<file path="src/rtl/if_id_pkg.sv">
// Shared IF/ID definitions: occupancy state encoding and default field geometry,
// also used by the ID decoder so both sides agree on where fields sit.
package if_id_pkg;

    typedef enum logic [1:0] {
        EMPTY = 2'd0,
        HALF  = 2'd1,
        FULL  = 2'd2
    } occ_state_e;

    localparam int DEF_INSTR_W = 32;
    localparam int DEF_PC_W    = 4;
    localparam int DEF_REG_W   = 5;
    localparam int DEF_RS_LSB  = 25;
    localparam int DEF_RT_LSB  = 20;
    localparam int DEF_RD_LSB  = 15;
    localparam int DEF_IMM_W   = 16;
    localparam int DEF_IMM_LSB = 4;
    localparam int DEF_DROP_W  = 8;

endpackage

</file>
<file path="src/rtl/pipe_entry_reg.sv">
// One pipeline entry: data register plus valid flop. Clear beats load and
// zeroes the data so an invalidated entry presents an all-zero bubble.
module pipe_entry_reg #(
    parameter int DATA_W = 36
) (
    input  logic              clk,
    input  logic              reset,
    input  logic              load,
    input  logic              clear,
    input  logic [DATA_W-1:0] d,
    output logic              valid,
    output logic [DATA_W-1:0] q
);

    always_ff @(posedge clk or negedge reset) begin
        if (!reset) begin
            valid <= 1'b0;
            q     <= '0;
        end else if (clear) begin
            valid <= 1'b0;
            q     <= '0;
        end else if (load) begin
            valid <= 1'b1;
            q     <= d;
        end
    end

endmodule

</file>
<file path="src/rtl/if_id_skid_stage.sv">
// IF->ID elastic stage with a main entry driving ID and a skid entry that absorbs
// the one instruction in flight when ID stalls; in_ready never depends on out_ready.
module if_id_skid_stage
    import if_id_pkg::*;
#(
    parameter int INSTR_W = DEF_INSTR_W,
    parameter int PC_W    = DEF_PC_W,
    parameter int REG_W   = DEF_REG_W,
    parameter int RS_LSB  = DEF_RS_LSB,
    parameter int RT_LSB  = DEF_RT_LSB,
    parameter int RD_LSB  = DEF_RD_LSB,
    parameter int IMM_W   = DEF_IMM_W,
    parameter int IMM_LSB = DEF_IMM_LSB,
    parameter int DROP_W  = DEF_DROP_W
) (
    input  logic               clk,
    input  logic               reset,
    input  logic               flush,
    input  logic               in_valid,
    output logic               in_ready,
    input  logic [INSTR_W-1:0] in_instr,
    input  logic [PC_W-1:0]    in_pc,
    output logic               out_valid,
    input  logic               out_ready,
    output logic [INSTR_W-1:0] out_instr,
    output logic [PC_W-1:0]    out_pc,
    output logic [REG_W-1:0]   out_rs,
    output logic [REG_W-1:0]   out_rt,
    output logic [REG_W-1:0]   out_rd,
    output logic [IMM_W-1:0]   out_imm,
    output logic [1:0]         occupancy,
    output logic [DROP_W-1:0]  drop_count
);

    localparam int ENTRY_W = INSTR_W + PC_W;

    if ((RS_LSB + REG_W > INSTR_W) || (RT_LSB + REG_W > INSTR_W) ||
        (RD_LSB + REG_W > INSTR_W) || (IMM_LSB + IMM_W > INSTR_W)) begin : g_bad_slice
        $error("if_id_skid_stage: decoded field slice exceeds INSTR_W");
    end

    occ_state_e         state;
    logic               push, pop;
    logic               main_load, main_clear, skid_load, skid_clear;
    logic [ENTRY_W-1:0] in_entry, main_d, main_q, skid_q;
    logic               main_valid, skid_valid;
    logic [DROP_W:0]    drop_sum;

    assign in_entry  = {in_instr, in_pc};
    assign push      = in_valid & in_ready;
    assign pop       = out_valid & out_ready;
    // The skid valid bit is itself a flop, so ready is registered by construction.
    assign in_ready  = ~skid_valid;
    assign out_valid = main_valid;
    assign occupancy = state;

    always_comb begin
        main_load  = 1'b0;
        main_clear = 1'b0;
        skid_load  = 1'b0;
        skid_clear = 1'b0;
        main_d     = in_entry;
        if (flush) begin
            main_clear = 1'b1;
            skid_clear = 1'b1;
        end else begin
            unique case (state)
                EMPTY: main_load = push;
                HALF: begin
                    if (push && pop) main_load = 1'b1;
                    else if (push)   skid_load = 1'b1;
                    else if (pop)    main_clear = 1'b1;
                end
                FULL: begin
                    if (pop) begin
                        main_load  = 1'b1;
                        main_d     = skid_q;
                        skid_clear = 1'b1;
                    end
                end
                default: ;
            endcase
        end
    end

    pipe_entry_reg #(.DATA_W(ENTRY_W)) u_main (
        .clk   (clk),
        .reset (reset),
        .load  (main_load),
        .clear (main_clear),
        .d     (main_d),
        .valid (main_valid),
        .q     (main_q)
    );

    pipe_entry_reg #(.DATA_W(ENTRY_W)) u_skid (
        .clk   (clk),
        .reset (reset),
        .load  (skid_load),
        .clear (skid_clear),
        .d     (in_entry),
        .valid (skid_valid),
        .q     (skid_q)
    );

    assign drop_sum = {1'b0, drop_count} + {{(DROP_W-1){1'b0}}, occupancy};

    always_ff @(posedge clk or negedge reset) begin
        if (!reset) begin
            state      <= EMPTY;
            drop_count <= '0;
        end else if (flush) begin
            state      <= EMPTY;
            drop_count <= drop_sum[DROP_W] ? '1 : drop_sum[DROP_W-1:0];
        end else begin
            unique case (state)
                EMPTY: if (push) state <= HALF;
                HALF: begin
                    if (push && !pop)      state <= FULL;
                    else if (pop && !push) state <= EMPTY;
                end
                FULL: if (pop) state <= HALF;
                default: state <= EMPTY;
            endcase
        end
    end

    assign out_instr = main_q[ENTRY_W-1:PC_W];
    assign out_pc    = main_q[PC_W-1:0];
    assign out_rs    = out_instr[RS_LSB +: REG_W];
    assign out_rt    = out_instr[RT_LSB +: REG_W];
    assign out_rd    = out_instr[RD_LSB +: REG_W];
    assign out_imm   = out_instr[IMM_LSB +: IMM_W];

endmodule
</file>
<file path="config.mk">
export PLATFORM = asap7
export DESIGN_NAME = if_id_skid_stage
export DESIGN_NICKNAME = d
export VERILOG_FILES = /design/src/rtl/if_id_pkg.sv /design/src/rtl/pipe_entry_reg.sv /design/src/rtl/if_id_skid_stage.sv
export SDC_FILE = /design/constraint.sdc
export NUM_CORES = 1
export LEC_CHECK = 0
export ABC_AREA = 1
export BUFFER_PORTS_ARGS = -buffer_cell BUFx4_ASAP7_75t_R
export CORE_UTILIZATION = 56
export CORNER = TC
export CTS_BUF_LIST = BUFx4_ASAP7_75t_R BUFx8_ASAP7_75t_R BUFx16f_ASAP7_75t_R
export DETAILED_ROUTE_END_ITERATION = 10
export PLACE_DENSITY = 0.84
export SETUP_SLACK_MARGIN = 30.0
export SLEW_MARGIN = 40
export SYNTH_ARGS = -nofsm -noshare
export SYNTH_HDL_FRONTEND = slang
export SYNTH_SLANG_ARGS = --single-unit
</file>
<file path="constraint.sdc">
# times in ps, capacitances in fF
create_clock -name clk -period 420 [get_ports clk]
set_clock_uncertainty 20 [all_clocks]
set_input_delay 84 -clock clk [delete_from_list [all_inputs] [get_ports clk]]
set_output_delay 84 -clock clk [all_outputs]
set_load 1 [all_outputs]
</file>
==> results of run 1 <==
-- state kept, by name, indices dropped and copies added, names as in the netlist --
name	cells
u_skid.valid	1
occupancy	2
u_main.q	36
u_skid.q	36
u_main.valid	1
drop_count	8
-- worst register-to-register path, delay by kind of cell (launching register included) --
| family | cells | stage delay (ps) |
|---|---|---|
| buf+inv | 2 | 79 |
| flops | 1 | 98 |
| compound gates | 2 | 36 |
| simple gates | 3 | 84 |
-- worst paths after layout --
check                                to  cells past startpoint         start  slack, ps
hold reg to reg            u_skid.q[13]                      1  u_skid.q[13]         35
setup / recovery           u_main.q[26]                      7  occupancy[0]         84
hold / removal             u_main.q[30]                      2         reset         15
min in group clk           u_skid.q[29]                      3  in_instr[25]         25
setup reg to reg           u_main.q[26]                      7  occupancy[0]         84
max in group asynchronous   u_main.q[9]                      3         reset        292
-- cell usage in the layout, fill, tap and decap left out, types with 2 or more instances in the layout --
cell type,instances
AOI21x1,74
INVx2,3
NOR3x1,3
BUFx4,129
BUFx16f,2
AO21x1,9
OAI21x1,79
TIEHIx1,84
NAND2x1,45
BUFx6f,4
NOR2x2,3
NOR2x1,12
NAND3x1,38
INVx4,3
OR3x1,2
NAND2x2,3
INVx1,121
DFFASRHQNx1,84
AND3x1,4
AND2x2,2
BUFx3,10
INVx3,4
-- area by class of cell --
class,instances,area (µm²)
inverter,126,5.686
sequential,84,31.84
fill,659,39.18
multi-input combinational,279,32.43
clock buffer,11,1.123
timing repair buffer,136,14.33
tap,84,2.449
tie,84,3.674
clock inverter,5,0.3353
-- layer usage --
layer,vias up,wire [µm]
M4,81,170
M5,0,72
M2,2722,456
M3,323,712
M1,1932,-
M6,0,0
M7,-,0
-- kinds of logic (layout without fill, tap and decap cells) --
logic type / count (synthesis) / after routing / synth area share (%)
adders and majority gates: 1 / 1 / 0.2701
other: 1 / 84 / 0.05787
buffers and inverters: 188 / 278 / 14.91
AOI/OAI and AO/OA: 163 / 163 / 24.79
xor gates and xnor gates: 1 / 1 / 0.2122
and+or+nand+nor: 114 / 114 / 17.63
DFF: 84 / 84 / 42.13
-- through the flow --
step,std cells,instance area [µm²],power [mW],util [%],hold slack (ps)
CTS,806,91.14,0.5872,69.55,24.02
finish,809,91.87,0.5857,70.10,15.12
global route,809,91.87,0.6094,70.10,11.47
detailed placement,790,89.68,0.4583,68.44,36.69
floorplan,635,79.21,0.3862,-,34.85
global placement,790,89.68,0.4550,68.44,36.18
-- power groups by stage --
stage	clock, mW	combinational, mW	sequential [mW]
after floorplan	0	0.164	0.222
after global placement	0	0.229	0.226
after detailed placement	0	0.232	0.226
after CTS	0.134	0.233	0.221
after global routing	0.141	0.246	0.223
final	0.132	0.233	0.221
-- Yosys cell counts (all sizes together), types with 2 or more instances --
cell,number
AOI21,74
DFFASRHQN,84
INV,126
OAI21,79
NOR2,15
NOR3,3
BUF,62
NAND3,38
OR3,2
AO21,9
AND3,4
NAND2,48
AND2,2
-- repair_timing --
action,4_1_cts,5_1_grt
hold endpoints to repair,0,10
hold buffers,0,1
setup buffers,0,0
==> results.cfg, run 1 <==
[timing]
setup_viol = 0
timing.fmax_ghz = 2.979
layout_min_cycle_time_ps = 335.7
rsz0062_at_grt = no
maxSlewViolCount = 0
tightest_slew_ps = 128.5
fin_tns_setup_ps = 0
finalHoldViolCount = 0
slew_headroom_pct = 59.84
period_share_pct = 79.93
timing.final.ws_setup_ps = 84.28

[global_routing]
grt_overflow_total = 0
grt_start_max_net_pins = 85
grt_busiest_layer = M2
grt_usage_pct = 9.979
grt_use_m3_pct = 20.74
first_global_vias = 5109
use_m4_pct = 2.908
m2_usage_pct = 21.12
grt_pass1_wl_um = 2360

[power]
power.switching_mw = 0.2319
power_density_nw_per_um2 = 6376
p_int_mw = 0.3538
clkPwrFrac_pct = 22.5
seqPwrFrac_pct = 37.7
combPwrFrac_pct = 39.8
p_leak_nw = 67.81
p_sw_share_pct = 39.59
peakVddDrop_mv = 3.226

[logic_synthesis]
yosys_warnings = 1
syn_inst = 552
synth_top_area_cell = DFFASRHQNx1
synth.distinct_cells = 27
synth_area_leaders = DFFASRHQNx1, OAI21x1, AOI21x1
async_reset_ff_share_pct = 100.0
netlist_area_um2 = 75.58
synth-seq-cells = 84
syn_avg_cell_area_um2 = 0.1369
synth_top_area_share_pct = 42.13
synth-main-ff-cell = DFFASRHQNx1
ys_seq_area_share_pct = 42.13

[worst_setup_path]
cpPeakStageDelay_ps = 98
cp_num_buf_inv = 2
endpoint_kind = register
critPathKind = reg -> reg
arrival_ps = 361
critPathRequiredTime_ps = 446
crit_family = flip-flops
cp_max_fo = 15
cp_slowest_cell = DFFASRHQNx1
crit_chain = INVx4 -> NOR2x1 -> NAND2x1 -> NOR2x2 -> BUFx3 -> AOI21x1 -> OAI21x1
start_kind = register

[drt]
finalWirelength_um = 1411
post-route-drc-count = 0
ant_nets = 0
wl_per_cell_um = 1.744
firstDrtPassIters = 4
vias_per_cell = 6.252
drt-initial-drc-count = 136
vias = 5058

[final_layout]
antenna_cells = 0
drive_gt1_share_pct = 23.17
syn_to_final_growth_pct = 21.55
nNetsFinal = 762

[floorplanning]
pin_count = 120
die_w_um = 13.62
die_y_um = 13.62
core_region_area_um2 = 131.0
start_util_pct = 57.68
rows = 42
die-area_um2 = 185.4

[placement]
gp_congestion = 0.5283
dp_hpwl_um = 1045
pre_cts_ws_ps = 82.04
io_buffers = 119

[flow_run]
maxCapViolations = 0

[clocking]
cts_max_level = 3
cts_buffers = 9
clock_sinks = 84
cts_root_buffer = BUFx4
cts_tree = built
cts_resized = 0
clkSlewWorstSetupHoldPaths_ps = 25
cts_buffer_depth = 2
clock_latency_ps = 65

[hold_path]
hold_path.class = in -> async

[outcome]
status = complete, no violations
Note: power is estimated with default switching activity, not from simulation.
==> run 2, diff against run 1 <==
Clock period 420 ps to 330 ps, I/O delays scaled along.
==> results.cfg, run 2 (synthesized netlist as in run 1, its figures left out) <==
[hold_path]
holdPathEnd = u_skid.q[0]
hold_path.class = in -> reg
whs_path_depth = 3
hold_path_startpoint = in_pc[0]

[floorplanning]
die_y_um = 13.62
start_util_pct = 57.68
die-area_um2 = 185.4
die_w_um = 13.62
pin_count = 120
rows = 42
core_region_area_um2 = 131.0

[placement]
dp_hpwl_um = 1093
placed_cell_area_um2 = 90.70
io_buffers = 119
gp_congestion = 0.5272

[timing]
setup_viol = 0
rsz0062_at_grt = yes
fin_tns_setup_ps = 0
layout_min_cycle_time_ps = 302.7
slew_headroom_pct = 62.08
timing.fmax_ghz = 3.303
finalHoldViolCount = 0
period_share_pct = 91.74
tightest_slew_ps = 121.3
maxSlewViolCount = 0

[global_routing]
grt_pass1_wl_um = 2448
first_global_vias = 5117
grt_usage_pct = 10.46
grt_start_max_net_pins = 38
grt_overflow_total = 0

[worst_setup_path]
endpoint_kind = register
arrival_ps = 341
rr_worst_depth = 6
cp_max_fo = 37
critPathRequiredTime_ps = 368
r2r_start = occupancy[0]
r2r_end = u_main.q[10]
start_kind = register
rrSetupSlack_ps = 27
critPathKind = reg -> reg

[drt]
post-route-drc-count = 0
drt-initial-drc-count = 130
vias = 5273
firstDrtPassIters = 4
vias_per_cell = 6.415
wl_per_cell_um = 1.855
finalWirelength_um = 1525
ant_nets = 0

[final_layout]
final_util_pct = 71.66
fin_area_um2 = 93.91
syn_to_final_growth_pct = 24.25
mostFrequentLayoutCell = BUFx4
antenna_cells = 0
nNetsFinal = 776
reg_top3 = u_main.q x36, u_skid.q x36, drop_count x8
final_cell_mix = BUFx4, INVx1, DFFASRHQNx1, TIEHIx1, OAI21x1
drive_gt1_share_pct = 24.66

[power]
peakVddDrop_mv = 4.059
p_leak_nw = 71.35
p_total_mw = 0.7811
power_density_nw_per_um2 = 8318

[clocking]
cts_root_buffer = BUFx4
cts_buffer_depth = 2
cts_tree = built
cts_max_level = 3
clock_latency_ps = 64
clock_sinks = 84
cts_buffers = 9
clkSlewWorstSetupHoldPaths_ps = 24

[flow_run]
maxCapViolations = 0

[outcome]
status = complete, no violations
[run 2: changes by cell type in the layout (fill, tap and decap cells not counted), moves of 2 or more]
| cell | delta |
|---|---|
| BUFx6f | +4 |
| BUFx8 | +2 |
| BUFx2 | +2 |
| BUFx3 | +3 |
| INVx3 | -3 |
| BUFx10 | +2 |
[run 2: timing repair]
action	CTS	global route
setup endpoints to repair	36	38
hold endpoints to repair	19	0
hold buffers	3	0
pin swaps	0	6
setup buffers	0	8
gates cloned	0	3
gates resized for setup	2	11
[run 2: layout make-up]
| cell class | count | area, µm² |
|---|---|---|
| timing repair buffer | 150 | 16.18 |
| fill | 666 | 37.14 |
| tie | 84 | 3.674 |
| clock inverter | 2 | 0.1166 |
| sequential | 84 | 31.84 |
| inverter | 126 | 5.686 |
| multi-input combinational | 279 | 32.48 |
| clock buffer | 13 | 1.473 |
| tap | 84 | 2.449 |
[run 2: how the worst max path moves through the flow]
stage	slack (ps)	start	to
after floorplan	23	occupancy[1]	u_skid.q[31]
after global placement	21	occupancy[0]	u_main.q[19]
after detailed placement	19	occupancy[0]	u_main.q[17]
after CTS	30	occupancy[0]	drop_count[5]
after global routing	23	occupancy[0]	u_main.q[5]
final	27	occupancy[0]	u_main.q[10]
[run 2: routing by layer]
layer	vias to the layer above	global-route usage, %	wire (µm)
M7	-	0	0
M3	326	21.86	787
M2	2910	22.23	493
M4	78	3.696	177
M6	0	0	0
M5	0	3.496	65
M1	1959	-	-
[run 2: critical path, cell delays in order, from the launching register on]
cell and delay (ps):
DFFASRHQNx1 75, BUFx3 36, NOR3x1 18, AOI21x1 19, BUFx6f 38, NAND3x1 47
OAI21x1 16
[run 2: stage by stage]
step / setup WS (ps) / hold WS (ps) / cells
3_5_place_dp: 18.60 / 36.74 / 793
2_1_floorplan: 23.33 / 24.84 / 635
4_1_cts: 30.30 / 6.507 / 811
5_1_grt: 23.13 / 3.461 / 822
6_report: 27.26 / 8.068 / 822
3_3_place_gp: 21.19 / 36.07 / 791
[run 2: report_power, final]
part           total, mW  switching [mW]  internal [mW]
Clock              0.180          0.0990         0.0814
Sequential         0.279          0.0266          0.253
Combinational      0.321           0.173          0.149
==> run 3, diff against run 2 <==
Settings changed: SETUP_SLACK_MARGIN 30.0 to not set.
==> results.cfg, run 3 (synthesized netlist as in run 1, its figures left out) <==
[flow_run]
maxCapViolations = 0

[timing]
fin_tns_setup_ps = 0
slew_headroom_pct = 63.21
fin_hold_ws_ps = 8.850
tightest_slew_ps = 117.7
finalHoldViolCount = 0
timing.final.ws_setup_ps = 12.29
timing.fmax_ghz = 3.148
layout_min_cycle_time_ps = 317.7
setup_viol = 0
maxSlewViolCount = 0
period_share_pct = 96.28
rsz0062_at_grt = no

[clocking]
cts_tree = built
cts_buffer_depth = 2
clkSlewWorstSetupHoldPaths_ps = 24
cts_root_buffer = BUFx4
cts_max_level = 3
cts_buffers = 9
clock_sinks = 84
postCtsSetupBuffers = 0
clock_latency_ps = 64

[power]
clkPwrFrac_pct = 20.8
p_int_mw = 0.4470
p_sw_share_pct = 39.38
peakVddDrop_mv = 3.761
p_total_mw = 0.7374
power_density_nw_per_um2 = 7949
p_leak_nw = 69.65
combPwrFrac_pct = 41.1
seqPwrFrac_pct = 38.0
power.switching_mw = 0.2904

[global_routing]
grt_start_max_net_pins = 37
grt_pass1_wl_um = 2390
grt_usage_pct = 10.12
first_global_vias = 5233
grt_overflow_total = 0

[worst_setup_path]
endpoint_kind = register
critPathRequiredTime_ps = 356
arrival_ps = 344
cp_max_fo = 6
start_kind = register
critPathKind = reg -> reg

[drt]
routed-wl-m3_um = 726
firstDrtPassIters = 4
route.m4.wl_um = 152
finalWirelength_um = 1416
ant_nets = 0
vias = 5213
vias_per_cell = 6.404
m2_length_um = 471
post-route-drc-count = 0
drt-initial-drc-count = 57
wl_per_cell_um = 1.740

[final_layout]
fin_area_um2 = 92.77
fillers = 700
nNetsFinal = 770
final_cell_mix = BUFx4, INVx1, DFFASRHQNx1, TIEHIx1, OAI21x1
multi_input_area_um2 = 32.43
final-seq-area_um2 = 31.84
fin_cells = 814
mostFrequentLayoutCell = BUFx4
final_util_pct = 70.79
syn_to_final_growth_pct = 22.74
antenna_cells = 0
drive_gt1_share_pct = 23.70
reg_top3 = u_main.q x36, u_skid.q x36, drop_count x8

[floorplanning]
rows = 42
start_util_pct = 57.68
die_w_um = 13.62
die_y_um = 13.62
die-area_um2 = 185.4
pin_count = 120
core_region_area_um2 = 131.0

[placement]
io_buffers = 119
pre_cts_ws_ps = 11.71
placed_cell_area_um2 = 91.40
gp_congestion = 0.5267
dp_hpwl_um = 1107
dp.cells = 799

[hold_path]
hold_path.class = in -> reg

[outcome]
status = complete, no violations
run 3: cell count changes in the layout (fill, tap and decap cells not counted), sizes merged:
cell | before | now
INV | 128 | 129
BUF | 163 | 154
run 3: layer usage:
metal,vias up,global-route usage (%),share of wire (%)
M1,1945,-,-
M2,2860,21.77,33
M3,332,21.12,51
M4,76,2.755,11
M5,0,3.976,4.7
M6,0,0,0
M7,-,0,0
run 3: path summary, 6_finish.rpt:
path / startpoint / end / slack [ps] / cells after the start
min in group asynchronous: reset / u_skid.q[27] / 11 / 3
worst max register to register: occupancy[0] / drop_count[5] / 12 / 8
worst max-delay path: occupancy[0] / drop_count[5] / 12 / 8
worst min register to register: u_skid.q[3] / u_skid.q[3] / 35 / 1
worst min-delay path: in_instr[2] / u_skid.q[6] / 9 / 3
max in group asynchronous: reset / u_skid.q[6] / 230 / 4
run 3: power by group through the flow:
stage / clock [mW] / sequential (mW) / combinational [mW]
after floorplan: 0 / 0.283 / 0.209
after global placement: 0 / 0.286 / 0.296
after detailed placement: 0 / 0.287 / 0.305
after CTS: 0.157 / 0.281 / 0.306
after global routing: 0.167 / 0.283 / 0.319
final: 0.154 / 0.280 / 0.303
run 3: worst max-delay path, stage by stage (launching register included):
cell and delay, ps:
DFFASRHQNx1 88, INVx4 25, NAND2x1 16, FAx1 30
NAND2x1 23, OR3x1 44, NOR2x1 24, NOR2x1 15
OAI21x1 13
run 3: final cells by class:
type,instances,area share [%]
Sequential cell,84,34.32
Clock inverter,3,0.2200
Tie cell,84,3.960
Timing Repair Buffer,144,16.67
Tap cell,84,2.640
Multi-Input combinational cell,279,34.95
Inverter,126,6.129
Clock buffer,10,1.100
run 3: repair_timing:
item | in CTS | in global routing
hold buffers | 2 | 0
endpoints found under the hold margin | 15 | 0
resized for setup | 0 | 0
